$ cat src/rtl/setup_config.sv
// setup_config: keypad-driven editor for the alarm setup record.
//
// Ports:
//   clk            - single clock, rising edge
//   rst            - synchronous, active-low reset
//   setup_on       - session request, held high for the whole session
//   key_valid      - one-cycle strobe qualifying key_code
//   key_code       - 0x0-0x9 digit, 0xA skip, 0xE confirm, other codes ignored
//   data_setup_old - current configuration
//   data_setup_new - edited configuration, valid while setup_end is high
//   setup_end      - one-cycle pulse closing a session (commit or timeout)
//   bcd_out        - display digits BCD3..BCD0
//   bcd_enable     - display enable
package setup_config_pkg;

  typedef struct packed {
    logic       status;
    logic [3:0] digit1;
    logic [3:0] digit2;
    logic [3:0] digit3;
    logic [3:0] digit4;
  } pin_t;

  typedef struct packed {
    logic       bip_status;
    logic [6:0] bip_time;
    logic [6:0] tranca_aut_time;
    pin_t       master_pin;
    pin_t       pin1;
    pin_t       pin2;
    pin_t       pin3;
    pin_t       pin4;
  } setupPac_t;

  typedef struct packed {
    logic [3:0] bcd3;
    logic [3:0] bcd2;
    logic [3:0] bcd1;
    logic [3:0] bcd0;
  } bcdPac_t;

  localparam logic [3:0] BcdBlank = 4'hC;

  localparam setupPac_t SetupDefault = '{
    bip_status:      1'b1,
    bip_time:        7'd5,
    tranca_aut_time: 7'd5,
    master_pin:      '{status: 1'b1, digit1: 4'd1, digit2: 4'd2, digit3: 4'd3, digit4: 4'd4},
    pin1:            '{status: 1'b1, digit1: 4'd0, digit2: 4'd0, digit3: 4'd0, digit4: 4'd0},
    pin2:            '{status: 1'b0, digit1: 4'd0, digit2: 4'd0, digit3: 4'd0, digit4: 4'd0},
    pin3:            '{status: 1'b0, digit1: 4'd0, digit2: 4'd0, digit3: 4'd0, digit4: 4'd0},
    pin4:            '{status: 1'b0, digit1: 4'd0, digit2: 4'd0, digit3: 4'd0, digit4: 4'd0}
  };

endpackage

module setup_config
  import setup_config_pkg::*;
#(
  parameter int unsigned CLK_FREQ_HZ = 1000,
  parameter int unsigned TIMEOUT_S   = 30,
  parameter int unsigned TIME_MIN    = 3,
  parameter int unsigned TIME_MAX    = 60
) (
  input  logic       clk,
  input  logic       rst,
  input  logic       setup_on,
  input  logic       key_valid,
  input  logic [3:0] key_code,
  input  setupPac_t  data_setup_old,
  output setupPac_t  data_setup_new,
  output logic       setup_end,
  output bcdPac_t    bcd_out,
  output logic       bcd_enable
);

  localparam logic [31:0] TimeoutLimit = 32'(TIMEOUT_S * CLK_FREQ_HZ);
  localparam logic [6:0]  TimeMin      = 7'(TIME_MIN);
  localparam logic [6:0]  TimeMax      = 7'(TIME_MAX);
  localparam logic [3:0]  KeySkip      = 4'hA;
  localparam logic [3:0]  KeyConfirm   = 4'hE;

  typedef enum logic [3:0] {
    StIdle, StLoad, StBipEn, StBipT, StTraT, StPin1, StPin2, StPin3, StPin4, StDone
  } state_e;

  function automatic state_e next_field(input state_e s);
    state_e n;
    case (s)
      StBipEn: n = StBipT;
      StBipT:  n = StTraT;
      StTraT:  n = StPin1;
      StPin1:  n = StPin2;
      StPin2:  n = StPin3;
      StPin3:  n = StPin4;
      StPin4:  n = StDone;
      default: n = StIdle;
    endcase
    return n;
  endfunction

  function automatic logic [2:0] field_limit(input state_e s);
    logic [2:0] l;
    case (s)
      StBipEn:        l = 3'd1;
      StBipT, StTraT: l = 3'd2;
      default:        l = 3'd4;
    endcase
    return l;
  endfunction

  function automatic logic [3:0] field_idx(input state_e s);
    logic [3:0] i;
    case (s)
      StBipEn: i = 4'd1;
      StBipT:  i = 4'd2;
      StTraT:  i = 4'd3;
      StPin1:  i = 4'd4;
      StPin2:  i = 4'd5;
      StPin3:  i = 4'd6;
      StPin4:  i = 4'd7;
      default: i = BcdBlank;
    endcase
    return i;
  endfunction

  state_e          state_q, state_d;
  setupPac_t       work_q, work_d;
  // Digit buffer is a shift register: dig_q[0] is the most recent digit.
  logic [3:0][3:0] dig_q, dig_d;
  logic [2:0]      cnt_q, cnt_d;
  logic [31:0]     tmo_q, tmo_d;
  // Set once setup_on has been seen low; a new session needs it.
  logic            armed_q, armed_d;
  logic            setup_end_q, setup_end_d;
  setupPac_t       data_new_q, data_new_d;
  bcdPac_t         bcd_q, bcd_d;
  logic            bcd_en_q, bcd_en_d;

  logic [6:0] tval;
  logic       time_ok;
  pin_t       pin_new;
  logic       advance, reject;

  // One buffered digit is taken as the value itself.
  assign tval = (cnt_q == 3'd2) ? ({3'b0, dig_q[1]} * 7'd10 + {3'b0, dig_q[0]})
                                : {3'b0, dig_q[0]};
  assign time_ok = (cnt_q != 3'd0) && (tval >= TimeMin) && (tval <= TimeMax);
  assign pin_new = '{status: 1'b1, digit1: dig_q[3], digit2: dig_q[2],
                     digit3: dig_q[1], digit4: dig_q[0]};

  always_comb begin
    state_d     = state_q;
    work_d      = work_q;
    dig_d       = dig_q;
    cnt_d       = cnt_q;
    tmo_d       = tmo_q;
    armed_d     = armed_q;
    setup_end_d = 1'b0;
    data_new_d  = data_new_q;
    advance     = 1'b0;
    reject      = 1'b0;

    if (!setup_on) armed_d = 1'b1;

    case (state_q)
      StIdle: begin
        dig_d = '0;
        cnt_d = '0;
        tmo_d = '0;
        if (setup_on && armed_q) state_d = StLoad;
      end
      StLoad: begin
        work_d  = data_setup_old;
        dig_d   = '0;
        cnt_d   = '0;
        tmo_d   = '0;
        armed_d = 1'b0;
        state_d = StBipEn;
      end
      StDone: begin
        setup_end_d = 1'b1;
        data_new_d  = work_q;
        dig_d       = '0;
        cnt_d       = '0;
        tmo_d       = '0;
        state_d     = StIdle;
      end
      default: begin
        if (!setup_on) begin
          state_d = StIdle;
          dig_d   = '0;
          cnt_d   = '0;
          tmo_d   = '0;
        end else if (key_valid) begin
          tmo_d = '0;
          if (key_code <= 4'd9) begin
            if (cnt_q < field_limit(state_q)) begin
              dig_d = {dig_q[2:0], key_code};
              cnt_d = cnt_q + 3'd1;
            end
          end else if (key_code == KeySkip) begin
            advance = 1'b1;
          end else if (key_code == KeyConfirm) begin
            case (state_q)
              StBipEn: begin
                if (cnt_q == 3'd1 && dig_q[0] <= 4'd1) begin
                  work_d.bip_status = dig_q[0][0];
                  advance = 1'b1;
                end else begin
                  reject = 1'b1;
                end
              end
              StBipT: begin
                if (time_ok) begin
                  work_d.bip_time = tval;
                  advance = 1'b1;
                end else begin
                  reject = 1'b1;
                end
              end
              StTraT: begin
                if (time_ok) begin
                  work_d.tranca_aut_time = tval;
                  advance = 1'b1;
                end else begin
                  reject = 1'b1;
                end
              end
              default: begin
                if (cnt_q == 3'd4) begin
                  case (state_q)
                    StPin1:  work_d.pin1 = pin_new;
                    StPin2:  work_d.pin2 = pin_new;
                    StPin3:  work_d.pin3 = pin_new;
                    default: work_d.pin4 = pin_new;
                  endcase
                  advance = 1'b1;
                end else if (cnt_q == 3'd0) begin
                  // Empty confirm disables the PIN, except pin1 which stays as is.
                  case (state_q)
                    StPin2:  work_d.pin2.status = 1'b0;
                    StPin3:  work_d.pin3.status = 1'b0;
                    StPin4:  work_d.pin4.status = 1'b0;
                    default: ;
                  endcase
                  advance = 1'b1;
                end else begin
                  reject = 1'b1;
                end
              end
            endcase
          end
        end else if (tmo_q >= TimeoutLimit) begin
          // Abort: discard edits, still close the session with a pulse.
          work_d  = data_setup_old;
          dig_d   = '0;
          cnt_d   = '0;
          tmo_d   = '0;
          state_d = StDone;
        end else begin
          tmo_d = tmo_q + 32'd1;
        end

        if (advance) state_d = next_field(state_q);
        if (advance || reject) begin
          dig_d = '0;
          cnt_d = '0;
        end
      end
    endcase
  end

  // Display is built from next-state values so it tracks the registered state.
  always_comb begin
    bcd_d    = '{bcd3: BcdBlank, bcd2: BcdBlank, bcd1: BcdBlank, bcd0: BcdBlank};
    bcd_en_d = 1'b0;
    if (state_d != StIdle) begin
      bcd_en_d   = 1'b1;
      bcd_d.bcd3 = field_idx(state_d);
      if (cnt_d >= 3'd1) bcd_d.bcd0 = dig_d[0];
      if (cnt_d >= 3'd2) bcd_d.bcd1 = dig_d[1];
      if (cnt_d >= 3'd3) bcd_d.bcd2 = dig_d[2];
    end
  end

  always_ff @(posedge clk) begin
    if (!rst) begin
      state_q     <= StIdle;
      work_q      <= SetupDefault;
      dig_q       <= '0;
      cnt_q       <= '0;
      tmo_q       <= '0;
      armed_q     <= 1'b0;
      setup_end_q <= 1'b0;
      data_new_q  <= SetupDefault;
      bcd_q       <= '{bcd3: BcdBlank, bcd2: BcdBlank, bcd1: BcdBlank, bcd0: BcdBlank};
      bcd_en_q    <= 1'b0;
    end else begin
      state_q     <= state_d;
      work_q      <= work_d;
      dig_q       <= dig_d;
      cnt_q       <= cnt_d;
      tmo_q       <= tmo_d;
      armed_q     <= armed_d;
      setup_end_q <= setup_end_d;
      data_new_q  <= data_new_d;
      bcd_q       <= bcd_d;
      bcd_en_q    <= bcd_en_d;
    end
  end

  assign data_setup_new = data_new_q;
  assign setup_end      = setup_end_q;
  assign bcd_out        = bcd_q;
  assign bcd_enable     = bcd_en_q;

endmodule

$ cat config.mk
export PLATFORM = ihp-sg13g2
export DESIGN_NAME = setup_config
export DESIGN_NICKNAME = d
export VERILOG_FILES = /design/src/rtl/setup_config.sv
export SDC_FILE = /design/constraint.sdc
export NUM_CORES = 1
export LEC_CHECK = 0
export BUFFER_PORTS_ARGS = -buffer_cell sg13g2_buf_2
export CAP_MARGIN = 20
export CORE_MARGIN = 17
export CORE_UTILIZATION = 50
export CTS_CLUSTER_DIAMETER = 60
export DETAILED_ROUTE_END_ITERATION = 7
export HOLD_SLACK_MARGIN = 0.08
export PLACE_DENSITY = 0.76
export SLEW_MARGIN = 0
export SYNTH_ARGS = -nofsm -noshare
export SYNTH_HDL_FRONTEND = slang
export SYNTH_SLANG_ARGS = --single-unit
export TNS_END_PERCENT = 50
$ cat constraint.sdc
create_clock -name clk -period 1.95 [get_ports clk]
set_input_delay 0.195 -clock clk [delete_from_list [all_inputs] [get_ports clk]]
set_output_delay 0.195 -clock clk [all_outputs]
set_load 0.05 [all_outputs]
Word-level counts from Yosys, hierarchy flattened:

Cells that the tools add are included.

* reduce and logical (&&, ||, !) cells: 37
* add/sub/neg operators: 3
* eq/ne operators: 41
* shift operators: 0
* multipliers: 1
* bitwise gates (word level): 3
* mux-type cells: 87
* $lt $le $gt $ge: 9
* div/mod/pow operators: 0

Operators with widths (number)
* $mux 68: 5
* $mux 100: 2
* $pmux 100 s2: 1
* $mux 16: 7
* $mux 17: 6
* $mux 15: 4
* $pmux 4 s7: 2
* $reduce_and 9->1: 6
* $mux 12: 3
* $mux 1: 33
* $mux 3: 11
* $add 32x1->32 const B: 1
* $eq 4x3->1 const B: 8
* $ge 32x15->1 const B: 1
* $ne 3x1->1 const B: 10
* $mux 7: 4
* $reduce_and 8->1: 3
* $eq 4x4->1 const B: 5
* $mux 4: 5
* $eq 4x2->1 const B: 4
* $ne 3x2->1 const B: 4
* $pmux 4 s3: 1
* $reduce_and 3->1: 4
* $reduce_and 10->1: 1
* 33 further kinds: 50

* word-level logic and storage cells: 251
* bits in latches: 0
* output and inout bits: 118
* bits in registers: 274
* input port bits: 108
* memories kept: 0
* bits in writable memories: 0
* memory bits (read-only): 0

Depth between registers and ports, before layout:

* word-level depth: 19
* depth in mapped cells: 13
* depth with buffers taken out: 10

Worst setup path before layout:

Ideal clock, no wire load.

* path kind: register to register
* from: reg dig_q[2] (netlist name)
* to: reg bcd_q, in the netlist bcd_out[13]
* required time: 1823 ps
* slack: 106 ps
* arrival time: 1717 ps
* library setup time: 127 ps
* clock period less this slack: 1844 ps
* buffers on the path: 2
* stages on the path, launching flop included: 13
* path through: dfrbpq_1 -> buf_16 -> nand2_1 -> a221oi_1 -> a21o_1 -> and4_1 -> a21o_2 -> mux2_2 -> o21ai_1 -> buf_4 -> mux2_1 -> or3_1 -> o21ai_1

* longest elaborated chain between the ends: 17
* elaborated cells on any way between the ends: 29
* classes of those cells: add/sub: 1; order compare: 3; eq/ne: 7; mux: 13; reduce/logical: 5

Ends and longest elaborated chain
* start, declared: line 130 `logic [3:0][3:0] dig_q, dig_d;`
* start signal, assigned: line 302 `dig_q <= dig_d;`
* $add 7x4->7: line 146 `assign tval = (cnt_q == 3'd2) ? ({3'b0, dig_q[1]} * 7'd10 + {3'b0, dig_q[0]})`
* $mux 7: line 146
* $ge 7x2->1: line 148 `assign time_ok = (cnt_q != 3'd0) && (tval >= TimeMin) && (tval <= TimeMax);`
* $logic_and 1x1->1 (2 in a row): line 148
* $mux 1: line 215, 223
* $pmux 1 s2 *: line 205 `case (state_q)`
* $mux 1 *: line 204 `end else if (key_code == KeyConfirm) begin`
* $mux 1 *: line 202 `end else if (key_code == KeySkip) begin`
* $mux 1 *: line 197 `if (key_code <= 4'd9) begin`
* $mux 1 *: line 195 `end else if (key_valid) begin`
* $mux 1 *: line 190 `if (!setup_on) begin`
* $mux 1 *: line 166 `case (state_q)`
* $mux 4 *: line 265 `if (advance) state_d = next_field(state_q);`
* $pmux 4 s3 *: line 166
* $eq 4x4->1 (tied with other cells): line 114 `case (s)`
* $pmux 4 s7 or $reduce_and 2->1 (tied branches)
* end signal, assigned: line 297 `bcd_q <= '{bcd3: BcdBlank, bcd2: BcdBlank, bcd1: BcdBlank, bcd0: BcdBlank};`
* end, declared: line 137 `bcdPac_t bcd_q, bcd_d;`

Every way passes the cells marked *; elsewhere a longest branch is shown, timed or not. The select of a mux whose other input is x is not followed.
A chain may end at the register's enable or synchronous reset.

Worst setup path in the final report:

* from: reg dig_q[6] (netlist name)
* to: reg bcd_q, in the netlist bcd_out[13]

* longest elaborated chain between the ends: 18
* elaborated cells on any way between the ends: 27
* classes of those cells: add/sub: 1; mul: 1; order compare: 2; eq/ne: 7; mux: 12; reduce/logical: 4

Ends and longest elaborated chain (line)
* $mul 4x3->6 *: 146
* $add 7x4->7 *: 146
* $mux 7 *: 146
* $ge 7x2->1: 148
* $logic_and 1x1->1: 148
* $logic_and 1x1->1 *: 148
* $mux 1 *: 215, 223
* $pmux 1 s2 *: 205
* [2 not listed]
* $mux 1 *: 197
* $mux 1 *: 195
* $mux 1 *: 190
* $mux 1 *: 166
* $mux 4 *: 265
* $pmux 4 s3 *: 166
* $eq 4x4->1 (tied with other cells): 114
* $pmux 4 s7 or $reduce_and 2->1 (tied branches)

Marks and branches as above.

==> impl_metrics.tcl <==
set metrics [dict create \
    status "finished, violations left" \
    violations "setup timing" \
    placementRows 57 \
    place_hpwl_um 43600 \
    ant_nets 0 \
    register_area_sq_um 13400 \
    ys_top_cells_by_area "dfrbpq_1 56%, nand2_1 8.6%, a21oi_1 8.1%" \
    grt_pass1_vias 12258 \
    rsz0062_at_grt "true" \
    core_area_sq_um 47300 \
    area_growth_syn_to_layout_pct 31.6 \
    r2r_cells 14 \
    tap_cells 0 \
    routed_wl_um 55500 \
    multi_input_area_sq_um 9670 \
    grt_pass1_wl_um 84200 \
    cts_tree "done" \
    finish.utilization_pct 67.3 \
    vias 12322 \
    fillers 2322 \
    drt_iter0_markers 794 \
    synth_top_cell_area_share_pct 55.5 \
    initial_core_util_pct 51.2 \
    arrival_ns 2.18 \
    power_density_nw_per_um2 418 \
    syn_area_sq_um 24200 \
    pin_count 226 \
    min_path_cells 3 \
    ctsRootBufferMaster "buf_8" \
    metal2_usage_pct 27.5 \
    io_buffer_count 225 \
    overflow 0 \
    viasPerCell 5.57 \
    cellLeakagePower_nw 1150 \
    crit_required_ns 2.13 \
    clk_latency_ns 0.31 \
    cts_max_path_buffers 3 \
    synth_seq_area_share_pct 55.5 \
    metal3_wirelength_um 24000 \
    maxSlewViolCount 0 \
    die_w_um 254 \
    place_ws_ns -0.0699 \
    track_usage_pct 11.0 \
    wl_metal2_um 29300 \
    drv_fanout 0 \
    nNetsFinal 2310 \
    worst_pin_slew_ns 0.376 \
    power_mw 13.3 \
    routed-wl-metal4_um 2170 \
    wl_per_cell_um 25.1 \
    ff2ff_setup_slack_ns -0.05 \
    cap_violations 0 \
    numCtsBuffers 45 \
    finalCritPeriodShare_pct 103 \
    fmax_mhz 500 \
    use_metal3_pct 17.4 \
    grt_max_degree 9 \
    worstSetupPathType "flop to flop" \
    end_kind "flop" \
    drive_gt1_share_pct 17.3 \
    metal4_usage_pct 0.221 \
    layout_setup_ws_ns -0.0505 \
    die_y_um 254 \
    antenna_found_initial 0 \
    postLayoutCellArea_sq_um 31800 \
    syn_inst 1504 \
    clock-sinks 274 \
    finalHoldViolCount 0 \
    finClkSkew_ns 0.0137 \
    ctsHtreeMaxLevel 3 \
    placed_cell_area_sq_um 28900 \
    ir_worst_vdd_v 0.00939 \
    ys_ff_latch 274 \
    path_max_fanout 7 \
    grt-busiest-layer "Metal2" \
    min_path_type "primary input to flop" \
    gp_congestion 0.551 \
    dieArea_sq_um 64500 \
    synth_top_area_cell "dfrbpq_1" \
    drc_errors 0 \
    first_pass_iters 4 \
    ys_types 41 \
    yosys_warnings 1 \
    postSynthAreaPerCell_sq_um 16.1 \
    num_antenna_cells 0 \
    start_kind "flop" \
    period_minus_slack_ns 2.00 \
    max_slew_margin_pct 85.0 \
    final.setup.tns_ns -0.0971 \
    path_clk_slew_ns 0.03 \
    setup_viol 3 \
]
[synthesized netlist by cell type, drive strengths merged]
cell type  instances
nand2            287
dfrbpq           274
a21oi            220
nor2             148
buf              120
and2              97
nor3              79
o21ai             58
nand3             48
inv               24
nand2b            21
nand4             16
nor2b             16
xnor2             16
a21o              14
or2                9
a22oi              8
and3               7
nor4               7
mux2               6
or4                6
a221oi             5
nand3b             5
xor2               5
and4               3
or3                3
tiehi              1
tielo              1
[critical path, stage by stage, from the launching register on]
cell	delay (ns)
dfrbpq_2	0.22
buf_8	0.09
buf_1	0.06
nand2b_1	0.06
a22oi_1	0.10
a221oi_1	0.16
mux2_1	0.24
and3_1	0.10
mux2_2	0.16
buf_1	0.08
o21ai_1	0.12
nand4_1	0.13
buf_2	0.13
or3_1	0.15
o21ai_1	0.08
[state kept, by name, indices dropped and copies added (netlist names), 3 cells and up]
name / flops
work_q: 100
state_q: 4
bcd_out: 16
data_setup_new: 100
cnt_q: 3
dig_q: 16
tmo_q: 32
[power breakdown]
part           switching, mW  total (mW)  internal (mW)
clock network           1.72        5.04           3.32
registers             0.0344        7.68           7.64
logic                  0.352       0.591          0.239
total                   2.10        13.3           11.2
[path summary, 6_finish.rpt]
path / from / endpoint
worst max-delay path: dig_q[6]$_SDFF_PN0_ / bcd_out[13]$_SDFF_PN0_
worst min-delay path: key_code[1] / dig_q[1]$_SDFF_PN0_
worst max register to register: dig_q[6]$_SDFF_PN0_ / bcd_out[13]$_SDFF_PN0_
worst min register to register: work_q[79]$_SDFFE_PN0P_ / data_setup_new[79]$_SDFFE_PN0P_
[routing by layer]
metal	part of all wire, %	vias to the layer above
Metal5	0.087	-
Metal4	3.9	5
Metal3	43	380
Metal2	53	5591
Metal1	-	6346
[final cells by class]
type / instances / share of cell area, %
Clock buffer: 49 / 6.37
Clock inverter: 8 / 0.171
Inverter: 24 / 0.439
Multi-Input combinational cell: 1084 / 30.4
Sequential cell: 274 / 42.2
Tie cell: 291 / 6.64
Timing Repair Buffer: 482 / 13.8
[metrics by stage]
| stage | cells | hold slack, ns |
|---|---|---|
| after floorplan | 1793 | 0.262 |
| after global routing | 2212 | 0.105 |
| after global placement | 2104 | 0.275 |
| final | 2212 | 0.120 |
| after CTS | 2185 | 0.0815 |
| after detailed placement | 2105 | 0.282 |
[cell families (layout without fill, tap and decap cells)]
| kind of cell | Yosys count | after routing | synth area share (%) |
|---|---|---|---|
| mux | 6 | 6 | 0.473 |
| flops | 274 | 274 | 55.5 |
| buf+inv | 144 | 563 | 5.07 |
| simple gates | 752 | 752 | 25.7 |
| xor+xnor | 21 | 21 | 1.26 |
| compound gates | 305 | 305 | 11.9 |
| other cells | 2 | 291 | 0.0600 |
[cells in the final DEF (no fill, tap or decap), types with 8 or more instances in the layout]
| cell | netlist | routed |
|---|---|---|
| nor2_2 | 2 | 8 |
| a22oi_1 | 8 | 8 |
| tiehi | 1 | 274 |
| tielo | 1 | 17 |
| inv_1 | 22 | 23 |
| a21oi_1 | 215 | 212 |
| buf_1 | 91 | 184 |
| nor2_1 | 146 | 140 |
| buf_16 | 1 | 40 |
| nor3_1 | 78 | 75 |
| nor2b_1 | 15 | 12 |
| dfrbpq_1 | 274 | 268 |
| nand2b_1 | 21 | 20 |
| dlygate4sd3_1 | 0 | 20 |
| a21o_1 | 13 | 12 |
| nand2_1 | 287 | 285 |
| buf_2 | 16 | 257 |
| and2_1 | 97 | 97 |
| inv_2 | 1 | 8 |
| buf_8 | 7 | 19 |
| a21oi_2 | 5 | 8 |
| or2_1 | 9 | 9 |
| nand4_1 | 16 | 16 |
| o21ai_1 | 58 | 58 |
| nand3_1 | 48 | 48 |
| buf_4 | 5 | 11 |
| xnor2_1 | 16 | 16 |
[what timing repair did]
action	in CTS	in global routing
setup buffers	4	26
hold buffers	19	1
pin swaps	6	24
endpoints found under the setup margin	25	94
resized for setup	13	38
endpoints found under the hold margin	19	1
No activity file was read; power rests on OpenSTA's default activity.
